--- config.mk ---
export PLATFORM = asap7
export DESIGN_NAME = unified_memory_arbiter
export DESIGN_NICKNAME = d
export VERILOG_FILES = /design/src/rtl/unified_memory_arbiter.sv
export SDC_FILE = /design/constraint.sdc
export NUM_CORES = 1
export LEC_CHECK = 0
export ABC_AREA = 1
export BUFFER_PORTS_ARGS = -buffer_cell BUFx2_ASAP7_75t_R
export CORE_MARGIN = 2.5
export CORE_UTILIZATION = 49
export CORNER = TC
export CTS_CLUSTER_DIAMETER = 30
export DETAILED_ROUTE_END_ITERATION = 10
export PLACE_DENSITY = 0.94
export SYNTH_ARGS = -nofsm -noshare
export SYNTH_HDL_FRONTEND = slang
export SYNTH_SLANG_ARGS = --single-unit
--- constraint.sdc ---
# times in ps, capacitances in fF
create_clock -name clock -period 300 [get_ports clock]
set_input_delay 60 -clock clock [delete_from_list [all_inputs] [get_ports clock]]
set_output_delay 60 -clock clock [all_outputs]
set_load 3 [all_outputs]
--- src/rtl/unified_memory_arbiter.sv ---
// Arbitrates the fetch stage and the MEM stage onto one single-port, fixed-latency RAM.
// Pipeline stall is held until the access of each requesting stage completes.
module unified_memory_arbiter #(
   parameter int unsigned MEM_LATENCY  = 2,
   parameter int unsigned STARVE_LIMIT = 4
) (
   input  logic        clock,
   input  logic        reset,
   input  logic        if_req,
   input  logic [63:0] if_addr,
   output logic [31:0] if_rdata,
   output logic        if_ready,
   input  logic        mem_req,
   input  logic        mem_we,
   input  logic [63:0] mem_addr,
   input  logic [63:0] mem_wdata,
   output logic [63:0] mem_rdata,
   output logic        mem_ready,
   output logic        pipeline_stall,
   output logic        ram_en,
   output logic        ram_we,
   output logic [63:0] ram_addr,
   output logic [63:0] ram_wdata,
   input  logic [63:0] ram_rdata
);

   localparam int unsigned ADDR_W = 64;
   localparam int unsigned DATA_W = 64;
   localparam int unsigned CNT_W  = 4;
   localparam logic [CNT_W-1:0] LAT_INIT   = CNT_W'(MEM_LATENCY - 1);
   localparam logic [CNT_W-1:0] STARVE_MAX = CNT_W'(STARVE_LIMIT);

   typedef enum logic [1:0] {IDLE, ACCESS, WAIT, RESP} state_t;

   state_t              state;
   logic                gnt_if;
   logic                lat_we;
   logic [ADDR_W-1:0]   lat_addr;
   logic [DATA_W-1:0]   lat_wdata;
   logic [CNT_W-1:0]    lat_cnt;
   logic [CNT_W-1:0]    starve_cnt;

   // Arbitration, request latching, latency countdown and starvation tracking
   always_ff @(posedge clock or negedge reset) begin
      if (!reset) begin
         state      <= IDLE;
         gnt_if     <= 1'b0;
         lat_we     <= 1'b0;
         lat_addr   <= '0;
         lat_wdata  <= '0;
         lat_cnt    <= '0;
         starve_cnt <= '0;
      end else begin
         case (state)
            IDLE: begin
               if (if_req && (!mem_req || starve_cnt == STARVE_MAX)) begin
                  gnt_if     <= 1'b1;
                  lat_we     <= 1'b0;
                  lat_addr   <= if_addr;
                  lat_wdata  <= '0;
                  starve_cnt <= '0;
                  state      <= ACCESS;
               end else if (mem_req) begin
                  gnt_if    <= 1'b0;
                  lat_we    <= mem_we;
                  lat_addr  <= mem_addr;
                  lat_wdata <= mem_wdata;
                  if (if_req && starve_cnt < STARVE_MAX)
                     starve_cnt <= starve_cnt + CNT_W'(1);
                  state     <= ACCESS;
               end
            end
            ACCESS: begin
               if (lat_we) begin
                  state <= RESP;
               end else begin
                  lat_cnt <= LAT_INIT;
                  state   <= (MEM_LATENCY == 1) ? RESP : WAIT;
               end
            end
            WAIT: begin
               lat_cnt <= lat_cnt - CNT_W'(1);
               if (lat_cnt == CNT_W'(1))
                  state <= RESP;
            end
            RESP:    state <= IDLE;
            default: state <= IDLE;
         endcase
      end
   end

   // RAM strobes and completion signals decode straight from the state register
   assign ram_en    = (state == ACCESS);
   assign ram_we    = ram_en & lat_we;
   assign ram_addr  = lat_addr;
   assign ram_wdata = lat_wdata;

   assign if_ready  = (state == RESP) &  gnt_if;
   assign mem_ready = (state == RESP) & ~gnt_if;

   // Read data is steered through only during the completion cycle
   assign if_rdata  = if_ready ? (lat_addr[2] ? ram_rdata[63:32] : ram_rdata[31:0]) : '0;
   assign mem_rdata = mem_ready ? ram_rdata : '0;

   assign pipeline_stall = (if_req & ~if_ready) | (mem_req & ~mem_ready);

endmodule

--- asap7_excerpts/config.mk ---
# Some lines of asap7/config.mk
# A value set with ?= is a default, which the design's own settings replace.
export DONT_USE_CELLS          = *x1p*_ASAP7* *xp*_ASAP7*
export DONT_USE_CELLS          += SDF* ICG*
export IO_PLACER_H             ?= M4
export IO_PLACER_V             ?= M5
export MIN_ROUTING_LAYER       ?= M2
export MIN_CLK_ROUTING_LAYER   ?= M4
export MAX_ROUTING_LAYER       ?= M7
--- asap7_excerpts/tech.lef ---
# Some lines of asap7/lef/asap7_tech_1x_201209.lef
LAYER M1
  TYPE ROUTING ;
  DIRECTION VERTICAL ;
  PITCH 0.036 ;
  WIDTH 0.018 ;
END M1
LAYER M2
  TYPE ROUTING ;
  DIRECTION HORIZONTAL ;
  WIDTH 0.018 ;
  PITCH 0.045 0.036 ;
END M2
LAYER M3
  TYPE ROUTING ;
  DIRECTION VERTICAL ;
  PITCH 0.036 ;
  WIDTH 0.018 ;
END M3
LAYER M4
  TYPE ROUTING ;
  DIRECTION HORIZONTAL ;
  PITCH 0.048 ;
  WIDTH 0.024 ;
END M4
LAYER M5
  TYPE ROUTING ;
  DIRECTION VERTICAL ;
  PITCH 0.048 ;
  WIDTH 0.024 ;
END M5
LAYER M6
  TYPE ROUTING ;
  DIRECTION HORIZONTAL ;
  PITCH 0.064 ;
  WIDTH 0.032 ;
END M6
LAYER M7
  TYPE ROUTING ;
  DIRECTION VERTICAL ;
  PITCH 0.064 ;
  WIDTH 0.032 ;
  TYPE ROUTING ;
  DIRECTION VERTICAL ;
END M7
# Some lines of asap7/lef/asap7sc7p5t_28_R_1x_220121a.lef
SITE asap7sc7p5t
  CLASS CORE ;
  SIZE 0.054 BY 0.270 ;
END asap7sc7p5t
--- asap7_excerpts/setRC.tcl ---
# Some lines of asap7/setRC.tcl
# Resistance in kohm and capacitance in fF, per um of wire. Final timing uses extracted values instead.
set_layer_rc -layer M2 -resistance 4.62311E-02 -capacitance 1.84542E-01
set_layer_rc -layer M3 -resistance 3.63251E-02 -capacitance 1.53955E-01
set_layer_rc -layer M4 -resistance 2.03083E-02 -capacitance 1.89434E-01
set_layer_rc -layer M5 -resistance 1.93005E-02 -capacitance 1.71593E-01
set_layer_rc -layer M6 -resistance 1.18619E-02 -capacitance 1.76146E-01
set_layer_rc -layer M7 -resistance 1.25311E-02 -capacitance 1.47030E-01
set_wire_rc -signal -resistance 3.23151E-02 -capacitance 1.73323E-01
set_wire_rc -clock -resistance 5.13971E-02 -capacitance 1.44549E-01
--- asap7_excerpts/cells.lib ---
/* Excerpt of the cell library that the flow read, with its values unchanged. Cells: for some kinds
   of gate, the type with the most total area after synthesis of the first run. It also covers part
   of the worst setup path after synthesis of the first run. Some of that path's arcs have their
   delay table, with only the index points near the path's slews and loads. The other tables are
   samples, cut to their first index points. Units and nominal conditions, the same in each file,
   are given once. Everything else is left out. */
/* asap7/lib/NLDM/asap7sc7p5t_AO_RVT_TT_nldm_211120.lib.gz */
library (asap7sc7p5t_AO_RVT_TT_nldm_211120) {
  delay_model : table_lookup;
  capacitive_load_unit (1,ff);
  leakage_power_unit : "1pW";
  time_unit : "1ps";
  voltage_unit : "1V";
  nom_temperature : 25;
  nom_voltage : 0.7;
  operating_conditions (PVT_0P7V_25C) {
    process : 1;
    temperature : 25;
    voltage : 0.7;
  }
  power_lut_template (power_template_7x7_x1) {
    variable_1 : input_transition_time;
    variable_2 : total_output_net_capacitance;
  }
  cell (AOI21x1_ASAP7_75t_R) {
    area : 0.11664;
    leakage_power () {
      value : 126.959;
    }
    pin (Y) {
      direction : output;
      function : "(!A1 * !B) + (!A2 * !B)";
      max_capacitance : 23.04;
      internal_power () {
        related_pin : "B";
        when : "(!A1 * !A2)";
        rise_power (power_template_7x7_x1) {
          index_1 ("5, 10");
          index_2 ("0.36, 0.72");
          values ( \
            "0.253657, 0.257604", \
            "0.247912, 0.252821" \
          );
        }
      }
    }
    pin (A1) {
      direction : input;
      capacitance : 1.11252;
    }
    pin (A2) {
      direction : input;
      capacitance : 0.963289;
    }
    pin (B) {
      direction : input;
      capacitance : 1.13437;
    }
  }
}
/* asap7/lib/NLDM/asap7sc7p5t_INVBUF_RVT_TT_nldm_220122.lib.gz */
library (asap7sc7p5t_INVBUF_RVT_TT_nldm_211120) {
  lu_table_template (delay_template_7x7_x1) {
    variable_1 : input_net_transition;
    variable_2 : total_output_net_capacitance;
  }
  cell (BUFx2_ASAP7_75t_R) {
    area : 0.0729;
    pin (Y) {
      direction : output;
      function : "A";
      max_capacitance : 92.16;
      timing () {
        related_pin : "A";
        timing_sense : positive_unate;
        timing_type : combinational;
        cell_rise (delay_template_7x7_x1) {
          index_1 ("5, 10, 20, 40, 80");
          index_2 ("2.88, 5.76, 11.52");
          values ( \
            "20.4947, 26.5415, 38.1179", \
            "22.2233, 28.3809, 39.8884", \
            "25.515, 31.5351, 43.0399", \
            "31.04, 37.1229, 48.6769", \
            "38.488, 44.615, 56.2311" \
          );
        }
      }
    }
    pin (A) {
      direction : input;
      capacitance : 0.534279;
    }
  }
  cell (INVx1_ASAP7_75t_R) {
    area : 0.04374;
    pin (Y) {
      direction : output;
      function : "!A";
      max_capacitance : 46.08;
      timing () {
        related_pin : "A";
        timing_sense : negative_unate;
        timing_type : combinational;
        cell_rise (delay_template_7x7_x1) {
          index_1 ("10, 20");
          index_2 ("0.72, 1.44, 2.88");
          values ( \
            "8.69936, 11.6159, 17.3129", \
            "11.5932, 15.2686, 21.1646" \
          );
        }
      }
    }
    pin (A) {
      direction : input;
      capacitance : 0.619928;
    }
  }
}
/* asap7/lib/NLDM/asap7sc7p5t_SEQ_RVT_TT_nldm_220123.lib */
library (asap7sc7p5t_SEQ_RVT_TT_nldm_220123) {
  lu_table_template (delay_template_7x7) {
    variable_1 : input_net_transition;
    variable_2 : total_output_net_capacitance;
  }
  power_lut_template (passive_power_template_7x1) {
    variable_1 : input_transition_time;
  }
  cell (DFFASRHQNx1_ASAP7_75t_R) {
    area : 0.37908;
    leakage_power () {
      value : 288.555;
    }
    pin (QN) {
      direction : output;
      function : "IQN";
      max_capacitance : 46.08;
      timing () {
        related_pin : "CLK";
        timing_sense : non_unate;
        timing_type : rising_edge;
        cell_fall (delay_template_7x7) {
          index_1 ("5, 10");
          index_2 ("2.88, 5.76, 11.52");
          values ( \
            "67.2161, 80.6453, 102.26", \
            "68.9454, 82.3745, 103.994" \
          );
        }
      }
    }
    pin (CLK) {
      direction : input;
      capacitance : 0.462899;
      internal_power () {
        when : "(!D * !RESETN * !SETN * !QN)";
        rise_power (passive_power_template_7x1) {
          index_1 ("5, 10, 20");
          values ( \
            "0.267014, 0.264108, 0.259228" \
          );
        }
      }
    }
    pin (D) {
      direction : input;
      capacitance : 0.561679;
    }
    pin (RESETN) {
      direction : input;
      capacitance : 0.73979;
    }
    pin (SETN) {
      direction : input;
      capacitance : 1.07945;
    }
    ff (IQN,IQNN) {
      clear : "!SETN";
      clocked_on : "CLK";
      next_state : "!D";
      preset : "!RESETN";
    }
  }
}
/* asap7/lib/NLDM/asap7sc7p5t_SIMPLE_RVT_TT_nldm_211120.lib.gz */
library (asap7sc7p5t_SIMPLE_RVT_TT_nldm_211120) {
  lu_table_template (delay_template_7x7_x1) {
    variable_1 : input_net_transition;
    variable_2 : total_output_net_capacitance;
  }
  cell (AND2x2_ASAP7_75t_R) {
    area : 0.08748;
    leakage_power () {
      value : 149.786;
    }
    pin (Y) {
      direction : output;
      function : "(A * B)";
      max_capacitance : 92.16;
      timing () {
        related_pin : "B";
        timing_sense : positive_unate;
        timing_type : combinational;
        cell_rise (delay_template_7x7_x1) {
          index_1 ("20, 40, 80");
          index_2 ("2.88, 5.76");
          values ( \
            "27.6689, 33.958", \
            "32.8519, 39.2134", \
            "39.6315, 46.0417" \
          );
        }
      }
    }
    pin (A) {
      direction : input;
      capacitance : 0.483326;
    }
    pin (B) {
      direction : input;
      capacitance : 0.526322;
    }
  }
  cell (NAND2x1_ASAP7_75t_R) {
    area : 0.08748;
    leakage_power () {
      value : 91.2355;
    }
    pin (Y) {
      direction : output;
      function : "(!A) + (!B)";
      max_capacitance : 46.08;
    }
    pin (A) {
      direction : input;
      capacitance : 0.990183;
    }
    pin (B) {
      direction : input;
      capacitance : 0.990331;
    }
  }
  cell (NOR2x1_ASAP7_75t_R) {
    area : 0.08748;
    leakage_power () {
      value : 82.0628;
    }
    pin (Y) {
      direction : output;
      function : "(!A * !B)";
      max_capacitance : 46.08;
    }
    pin (A) {
      direction : input;
      capacitance : 1.00136;
    }
    pin (B) {
      direction : input;
      capacitance : 1.01718;
    }
  }
  cell (OR3x1_ASAP7_75t_R) {
    area : 0.08748;
    pin (Y) {
      direction : output;
      function : "(A) + (B) + (C)";
      max_capacitance : 46.08;
      timing () {
        related_pin : "B";
        timing_sense : positive_unate;
        timing_type : combinational;
        cell_fall (delay_template_7x7_x1) {
          index_1 ("20, 40, 80");
          index_2 ("0.72, 1.44");
          values ( \
            "30.9661, 34.5532", \
            "35.4464, 39.0772", \
            "42.1911, 46.0072" \
          );
        }
      }
    }
    pin (A) {
      direction : input;
      capacitance : 0.591509;
    }
    pin (B) {
      direction : input;
      capacitance : 0.553062;
    }
    pin (C) {
      direction : input;
      capacitance : 0.553348;
    }
  }
}
; ---- Use of the excerpt's cells after synthesis of the first run
[synth_cells_by_type]
columns = cell_type, count, total_area_um2
row1 = DFFASRHQNx1, 140, 53.071
row2 = AOI21x1, 128, 14.930
row3 = AND2x2, 131, 11.460
row4 = NOR2x1, 74, 6.474
row5 = NAND2x1, 73, 6.386
row6 = INVx1, 142, 6.211
row7 = BUFx2, 38, 2.770
row8 = OR3x1, 2, 0.175
row9 = types not in the excerpt (17), 229, 26.375
row10 = all cells, 957, 127.852

; ---- Cell delays on the worst setup path before layout of the first run
; OpenSTA, ideal clock, no wires.
[synth_path_start]
kind = flip-flop to output port
launch_clock_arrival_ps = 0.0
[synth_path_arcs]
columns = cell_type, pins, edge_in_out, in_slew_ps, load_fF, cell_delay_ps, out_arrival_ps
row1 = DFFASRHQNx1, CLK -> QN, rise -> fall, 0.0, 5.68, 78.6, 78.6
row2 = OR3x1, B -> Y, fall -> fall, 56.0, 1.01, 39.6, 118.2
row3 = INVx1, A -> Y, fall -> rise, 14.9, 1.07, 11.7, 129.9
row4 = BUFx2, A -> Y, rise -> rise, 13.8, 5.30, 28.6, 158.5
row5 = BUFx2, A -> Y, rise -> rise, 27.0, 5.26, 32.4, 191.0
row6 = AND2x2, B -> Y, rise -> rise, 27.0, 3.00, 29.8, 220.7
[synth_capture]
t_arrival_ps = 220.7
t_required_ps = 240.0
slack_ps = 19.3

==> results.tsv, run 1 <==
metric	value	unit
fin nets	1975	
GPL Wtd Cong	0.5707	
Cells after DPL	1661	
core area	256.3	um2
endpoints failing hold	0	
Pre-Repair DR Iteration Count	4	
Final WS setup	-64.75	ps
CTS Sinks	140	
TNS Setup	-4999	ps
Post-Route Utilization	77.41	%
drt drc	0	
crit path capture type	primary output	
grt peak-use layer	M3	
Clock Latency Late Sink	84	ps
Synth Area per Inst	0.1336	um2
vias in the first global route	11614	
WP depth	5	
Buffers on Ports	489	
Worst setup SP type	flop	
WP data arrival	305	ps
GR Util All Layers	13.06	%
cells along the critical path	OR3x1 -> INVx3 -> BUFx12f -> AND2x2 -> BUFx3	
first-pass GRT wire length	7262	um
Yosys warning total	1	
post-synthesis sequential element count	140	
RR Endpoint	ram_addr[38]	
Max IR drop VDD	0.01050	V
Netlist cell types	25	
die area	447.4	um2
worst-path fanout max	29	
register area share after synthesis	41.51	%
RSZ-0062 raised after global routing	true	
max cap viols	0	
H-tree depth	4	
failing checks	setup timing	
Crit Path Category	flop to primary output	
clock period minus worst slack	364.7	ps
routing usage on M4	7.807	%
Mapped Area	127.9	um2
CP endpoint	mem_rdata[12]	
clk buf depth	2	
Layout area overhead	55.21	%
antenna diode count	0	
die outline width	21.15	um
CTS root buf	BUFx4	
CP max stage cell	DFFASRHQNx1	
DRT iter0 DRCs	268	
largest net degree at the start of global routing	67	
Rel. slew slack	56.88	%
Largest stage delay, worst path	70	ps
final wirelength	5241	um
Max Slew Vio Count	0	
outcome	finished, violations left	
# IOs	490	
CTS tree	done	
vias post-DR	12701	
WP data required	240	ps
final cell count without fillers	1845	
Peak Freq	2742	MHz
cts bufs inserted	17	
Min-Delay Path Class	primary input to flop	
Worst Reg-to-Reg Cells	9	
Worst setup startpoint	state[1]	
Initial Util	49.87	%
die height	21.15	um
crit-path leading delay family	simple AND/OR/NAND/NOR gates	
Rows	59	
crit path buf inv count	3	
WL/cell	2.841	um
fin crit share	121.6	%
Routed Antenna Nets	0	
post-route total power	0.004195	W
power per cell area	21140	nW/um2
detailed-placement wirelength estimate	3670	um
Worst-path clk slew	17	ps
Worst R2R Start	state[0]	
Post-Place Worst Slack	9.946	ps
cell count after synthesis	957	
P_leak	175.3	nW
M2 usage	23.66	%
M3 global-route usage	25.86	%
skew final	5.054	ps
global route total overflow	0	
Via-to-Cell Ratio	6.884	
endpoints failing setup	99	
worst-margin pin slew	138.0	ps
FF-to-FF setup slack	5	ps
ratio of cells with drive above 1 in the final layout	53.33	%
[report_power, final]
group | switching [W] | internal [W] | leakage [nW]
logic | 0.00145 | 0.00117 | 143
clock network | 0.000289 | 0.000275 | 7.67
registers | 0.0000924 | 0.000920 | 24.5
[placed cells by master (no fill, tap or decap), drive strengths merged]
cell type and n:
AND2 133, AND3 69, AO21 37, AO22 66
AOI21 128, BUF 688, CKINVDC 7, DFFASRHQN 140
INV 154, NAND2 76, NOR2 74, OAI21 9
OAI22 1, OR3 2, TIEHI 140, XNOR2 1
XOR2 2
[flip-flops by register name, summed over array words and instances (netlist names)]
register / flops
lat_cnt: 4
state: 2
starve_cnt: 4
lat_we: 1
gnt_if: 1
ram_addr: 64
ram_wdata: 64
[per-layer routing]
layer,wire [um],up-vias
M6,3,0
M2,1398,6568
M1,-,4416
M7,0,-
M5,485,4
M3,2438,1380
M4,916,333
[worst register-to-register path, delay by kind of cell, from the launching register on]
| kind | cells | stage delay, ps |
|---|---|---|
| simple gates | 2 | 41 |
| compound gates | 2 | 55 |
| flops | 1 | 66 |
| buf+inv | 5 | 111 |
[area by class of cell]
type | instances | area (um2)
multi-input combinational | 598 | 63.44
tap | 118 | 3.441
clock inverter | 15 | 3.310
sequential | 140 | 53.07
timing repair buffer | 671 | 59.05
fill | 941 | 57.91
tie | 140 | 6.124
clock buffer | 17 | 3.368
inverter | 146 | 6.634
[kinds of logic (layout without fill, tap and decap cells)]
| logic type | count (synthesis) | in the layout | share of synthesized area, % |
|---|---|---|---|
| compound gates | 241 | 241 | 22.60 |
| flops | 140 | 140 | 41.51 |
| simple gates | 354 | 354 | 24.45 |
| buf+inv | 218 | 849 | 11.03 |
| other cells | 1 | 140 | 0.03421 |
| xor+xnor | 3 | 3 | 0.3763 |
[worst min-delay path by stage]
stage / from / to / slack, ps / cells past startpoint
2_1_floorplan: reset / gnt_if / 39 / 0
3_3_place_gp: lat_cnt[3] / lat_cnt[3] / 63 / 1
3_5_place_dp: lat_cnt[3] / lat_cnt[3] / 65 / 1
4_1_cts: if_addr[2] / ram_addr[2] / 0.5 / 3
5_1_grt: if_addr[34] / ram_addr[34] / 0.2 / 3
6_report: if_addr[34] / ram_addr[34] / 4 / 3
[synthesized netlist by cell type, drive strengths merged]
cell | number | area [um2]
OAI22 | 1 | 0.1458
AO21 | 37 | 3.237
NAND2 | 76 | 6.823
AND3 | 69 | 6.036
XNOR2 | 1 | 0.1604
AND2 | 133 | 11.75
OR3 | 2 | 0.1750
TIEHI | 1 | 0.04374
INV | 146 | 6.459
DFFASRHQN | 140 | 53.07
XOR2 | 2 | 0.3208
NOR2 | 74 | 6.474
AOI21 | 128 | 14.93
AO22 | 66 | 9.535
BUF | 72 | 7.640
OAI21 | 9 | 1.050
[per-stage QoR]
step	hold slack [ps]	cell area (um2)
after floorplan	38.84	133.9
after global placement	63.16	169.5
after detailed placement	64.57	169.5
after CTS	0.4570	193.4
after global routing	0.1887	198.4
final	4.176	198.4
[what timing repair did]
action                                 CTS  global route
cloned                                   6             4
setup endpoints to repair              102           191
pin swaps                                1             4
endpoints found under the hold margin   72             5
setup buffers                            7             9
resized for setup                      203            66
hold buffers                           121             5
Power figures use the tool's default switching activity.
==> run 2, diff against run 1 <==
PLACE_DENSITY = default   (was 0.94)
PLACE_DENSITY_LB_ADDON = 0.1   (was default)
==> results.tsv, run 2 (same netlist as run 1, synthesis figures left out) <==
metric	value	unit	change
outcome	finished, violations left		
failing checks	setup timing		
Fill cells	1217		+29%
Max IR drop VDD	0.01010	V	-3.7%
Buffers on Ports	489		unchanged
Worst setup SP type	flop		
CTS tree	done		
DRT iter0 DRCs	244		-9.0%
WL/cell	2.748	um	-3.3%
CTS Sinks	140		unchanged
WP data required	240	ps	about the same
power per cell area	20700	nW/um2	-2.1%
Pre-Repair DR Iteration Count	4		unchanged
final cell count without fillers	1835		-0.54%
finished layout cell area	197.0	um2	-0.70%
# IOs	490		unchanged
CTS root buf	BUFx4		
Peak Freq	2788	MHz	+1.7%
cts bufs inserted	17		unchanged
Min-Delay Path Class	primary input to flop		
antenna diode count	0		unchanged
P_leak	176.1	nW	+0.46%
area of the multi-input gates	62.85	um2	-0.92%
endpoints failing hold	0		unchanged
first-pass GRT wire length	7162	um	-1.4%
skew final	6.426	ps	+1.372 ps
WP data arrival	299	ps	-6 ps
Hold Path Depth	3		unchanged
Max Slew Vio Count	0		unchanged
Placed Area	169.5	um2	unchanged
worst-margin pin slew	146.6	ps	+8.582 ps
fin nets	1965		-0.51%
final wirelength	5043	um	-3.8%
vias post-DR	12289		-3.2%
GPL Wtd Cong	0.5715		+0.14%
ratio of cells with drive above 1 in the final layout	52.65	%	-0.68 points
Layout area overhead	54.12	%	
core area	256.3	um2	unchanged
most common cell after layout, fill and taps aside	BUFx2		
Clock Latency Late Sink	84	ps	about the same
Routed Antenna Nets	0		unchanged
register area	53.07	um2	unchanged
vias in the first global route	11109		-4.3%
die height	21.15	um	unchanged
Via-to-Cell Ratio	6.697		-2.7%
TNS Setup	-5029	ps	-29.71 ps
die outline width	21.15	um	unchanged
commonest non-fill, non-tap cells in the layout	515 x BUFx2, 140 x DFFASRHQNx1, 140 x TIEHIx1, 137 x INVx1, 128 x AOI21x1		
GR Util All Layers	12.95	%	-0.11 points
detailed-placement wirelength estimate	3783	um	+3.1%
max cap viols	0		unchanged
largest net degree at the start of global routing	68		+1.5%
H-tree depth	4		unchanged
drt drc	0		unchanged
Final WS setup	-58.65	ps	+6.095 ps
Rel. slew slack	54.19	%	-2.7 points
global route total overflow	0		unchanged
Rows	59		unchanged
crit path capture type	primary output		
Cells after DPL	1659		-0.12%
RSZ-0062 raised after global routing	true		
Worst-path clk slew	17	ps	about the same
Crit Path Category	flop to primary output		
clk buf depth	2		unchanged
clock period minus worst slack	358.7	ps	-6.095 ps
Worst Reg-to-Reg Cells	8		-1
endpoints failing setup	99		unchanged
fin crit share	119.6	%	-2.0 points
worst-path fanout max	14		-52%
die area	447.4	um2	unchanged
Final Hold Slack	8.143	ps	+3.966 ps
Initial Util	49.87	%	unchanged
-- run 2: path summary, 6_finish.rpt --
| check | startpoint | to | slack (ps) |
|---|---|---|---|
| setup reg to reg | state[1] | ram_addr[14] | 0.6 |
| min in group asynchronous | reset | ram_wdata[38] | 9 |
| max in group asynchronous | reset | ram_wdata[29] | 187 |
| hold reg to reg | lat_cnt[3] | lat_cnt[3] | 65 |
| setup / recovery | gnt_if | mem_rdata[46] | -59 |
| hold / removal | mem_wdata[8] | ram_wdata[8] | 8 |
-- run 2: worst max-delay path, cell delays in order, from the launching register on --
cell         delay, ps
DFFASRHQNx1         65
INVx1               12
OR3x1               37
INVx3               24
BUFx6f              29
AND2x2              25
BUFx6f              18
-- run 2: area by class of cell --
class | instances | share of cell area (%)
clock buffers | 20 | 1.990
clock inverters | 12 | 0.9545
inverters | 146 | 3.359
multi-input cells | 598 | 31.90
flip-flops and latches | 140 | 26.93
well taps | 118 | 1.746
tie cells | 140 | 3.108
repair buffers | 661 | 30.01
-- run 2: repair_timing --
item / CTS / global route
gates resized for setup: 259 / 24
endpoints found under the hold margin: 85 / 4
setup buffers: 6 / 5
cloned: 6 / 0
hold buffers: 125 / 4
endpoints found under the setup margin: 102 / 198
pin swaps: 3 / 3
-- run 2: routing by layer --
metal / vias up / track usage, % / routed length [um]
M3: 1088 / 24.11 / 2211
M2: 6511 / 23.09 / 1453
M7: - / 0 / 0
M1: 4396 / - / -
M5: 0 / 7.613 / 494
M4: 294 / 9.585 / 884
M6: 0 / 0 / 0
-- run 2: power by group --
| group | switching [W] | total [W] | internal [W] |
|---|---|---|---|
| clock network | 0.000249 | 0.000543 | 0.000294 |
| registers | 0.0000859 | 0.00101 | 0.000921 |
| logic | 0.00140 | 0.00253 | 0.00113 |
-- run 2: per-stage QoR --
step                      power, W  util [%]  worst slack [ps]
final                     0.004079     76.87            -58.65
after global routing      0.004221     76.87            -69.62
after CTS                 0.004028     76.17            -57.33
after detailed placement  0.003250     66.11             10.66
after global placement    0.003231     66.11             14.66
after floorplan           0.002670         -             19.29
==> run 3, diff against run 2 <==
HOLD_SLACK_MARGIN = 2.0   (was default)
MAX_ROUTING_LAYER = M5   (was default)
==> results.tsv, run 3 (same netlist as run 1, synthesis figures left out) <==
metric	value	unit	change
outcome	finished, violations left		
failing checks	setup timing		
vias in the first global route	10958		-1.4%
cts bufs inserted	17		unchanged
finished layout cell area	197.8	um2	+0.38%
Initial Util	49.87	%	unchanged
vias post-DR	12248		-0.33%
DRT iter0 DRCs	271		+11%
WP data arrival	295	ps	-4 ps
Layout area overhead	54.72	%	
Max IR drop VDD	0.009776	V	-3.2%
H-tree depth	4		unchanged
Final WS setup	-55.14	ps	+3.516 ps
Min-Delay Path Class	primary input to flop		
Seq pwr share	24.4	%	-0.3 points
global route total overflow	0		unchanged
Peak Freq	2816	MHz	+0.99%
CTS tree	done		
WHS Endpoint	ram_wdata[3]		
drt drc	0		unchanged
WP data required	240	ps	about the same
Crit Path Category	flop to primary output		
Via-to-Cell Ratio	6.649		-0.71%
register area	53.07	um2	unchanged
switching power total	0.001752	W	+0.91%
first-pass GRT wire length	7106	um	-0.78%
clock period minus worst slack	355.1	ps	-3.516 ps
Internal Dissipation	0.002379	W	+1.6%
skew final	6.154	ps	-0.2719 ps
FF-to-FF setup slack	-5	ps	-6 ps
largest net degree at the start of global routing	68		unchanged
Net Sw Frac	42.42	%	-0.15 points
endpoints failing hold	0		unchanged
RR Endpoint	ram_addr[12]		
clk buf depth	2		unchanged
GPL Wtd Cong	0.6171		+8.0%
Routed Antenna Nets	0		unchanged
worst-path fanout max	7		-7
Rel. slew slack	51.93	%	-2.3 points
area of the multi-input gates	63.04	um2	+0.30%
power per cell area	20890	nW/um2	+0.89%
Worst R2R Start	state[0]		
fin crit share	118.4	%	-1.2 points
Max Slew Vio Count	0		unchanged
P_leak	176.1	nW	about the same
endpoints failing setup	102		+3.0%
TNS Setup	-4783	ps	+246.1 ps
die height	21.15	um	unchanged
final wirelength	5119	um	+1.5%
Fill cells	1168		-4.0%
Final Hold Slack	7.585	ps	-0.5579 ps
die area	447.4	um2	unchanged
die outline width	21.15	um	unchanged
commonest non-fill, non-tap cells in the layout	516 x BUFx2, 140 x DFFASRHQNx1, 140 x TIEHIx1, 138 x INVx1, 128 x AOI21x1		
Clock Latency Late Sink	84	ps	about the same
Hold Path Depth	3		unchanged
GR Util All Layers	16.69	%	+3.7 points
Worst-path clk slew	16	ps	about the same
WL/cell	2.779	um	+1.1%
Worst setup SP type	flop		
Buffers on Ports	489		unchanged
worst-margin pin slew	153.8	ps	+7.227 ps
Clk network pwr share	13.4	%	about the same
detailed-placement wirelength estimate	3767	um	-0.44%
ratio of cells with drive above 1 in the final layout	52.84	%	+0.19 points
Pre-Repair DR Iteration Count	4		unchanged
Placed Area	169.5	um2	about the same
Post-Place Worst Slack	13.27	ps	+2.602 ps
fin nets	1972		+0.36%
Rows	59		unchanged
crit path capture type	primary output		
max cap viols	0		unchanged
core area	256.3	um2	unchanged
Gate power share	62.2	%	+0.2 points
antenna diode count	0		unchanged
CTS Sinks	140		unchanged
# IOs	490		unchanged
hold path start	mem_wdata[3]		
Worst Reg-to-Reg Cells	8		unchanged
RSZ-0062 raised after global routing	true		
most common cell after layout, fill and taps aside	BUFx2		
CTS root buf	BUFx4		
==> run 3: final cells by class <==
class                      count  area share (%)
timing repair buffer         667           29.96
tap                          118           1.740
inverter                     146           3.450
timing repair inverter         1         0.04422
clock buffer                  21           2.086
clock inverter                11          0.9214
tie                          140           3.096
multi-input combinational    598           31.87
sequential                   140           26.83
==> run 3: layer usage <==
layer  share of wire, %  vias to the layer above  global-route usage, %  wire length [um]
M1                    -                     4410                      -                 -
M2                   29                     6482                  24.35              1487
M3                   46                     1071                  24.83              2331
M4                   17                      285                  8.226               878
M5                  8.2                        0                  5.817               421
M6                    0                        0                      -                 0
M7                    0                        -                      -                 0
==> run 3: stage by stage <==
| stage | power, W | util (%) | cells |
|---|---|---|---|
| finish | 0.004131 | 77.16 | 1842 |
| global route | 0.004269 | 77.16 | 1842 |
| CTS | 0.004016 | 75.24 | 1836 |
| detailed placement | 0.003247 | 66.12 | 1660 |
| global placement | 0.003232 | 66.12 | 1660 |
| floorplan | 0.002670 | - | 1096 |
==> run 3: critical path: stages (launching register included) <==
cell	delay [ps]
DFFASRHQNx1	65
OR3x2	52
INVx4	22
BUFx6f	25
AND2x2	24
BUFx6f	18
==> run 3: power by group through the flow <==
stage	sequential (W)	clock (W)	combinational (W)
floorplan	0.00102	0	0.00165
global placement	0.00102	0	0.00221
global route	0.00102	0.000578	0.00267
finish	0.00101	0.000555	0.00257
detailed placement	0.00103	0	0.00222
CTS	0.00101	0.000559	0.00245
==> run 3: timing repair <==
item / in CTS / in global routing
gates cloned: 8 / 1
hold endpoints to repair: 67 / 1
hold buffers: 129 / 1
setup buffers: 7 / 4
pin swaps: 4 / 24
setup endpoints to repair: 102 / 198
resized for setup: 191 / 98
==> run 3: worst max-delay path by stage <==
stage	start	end	slack (ps)	cells after the start
6_report	state[1]	mem_rdata[26]	-55	5
5_1_grt	state[1]	mem_rdata[26]	-68	5
4_1_cts	state[1]	mem_rdata[22]	-55	5
3_5_place_dp	state[0]	mem_rdata[0]	13	5
3_3_place_gp	state[0]	mem_rdata[39]	15	5
2_1_floorplan	state[1]	mem_rdata[10]	19	5
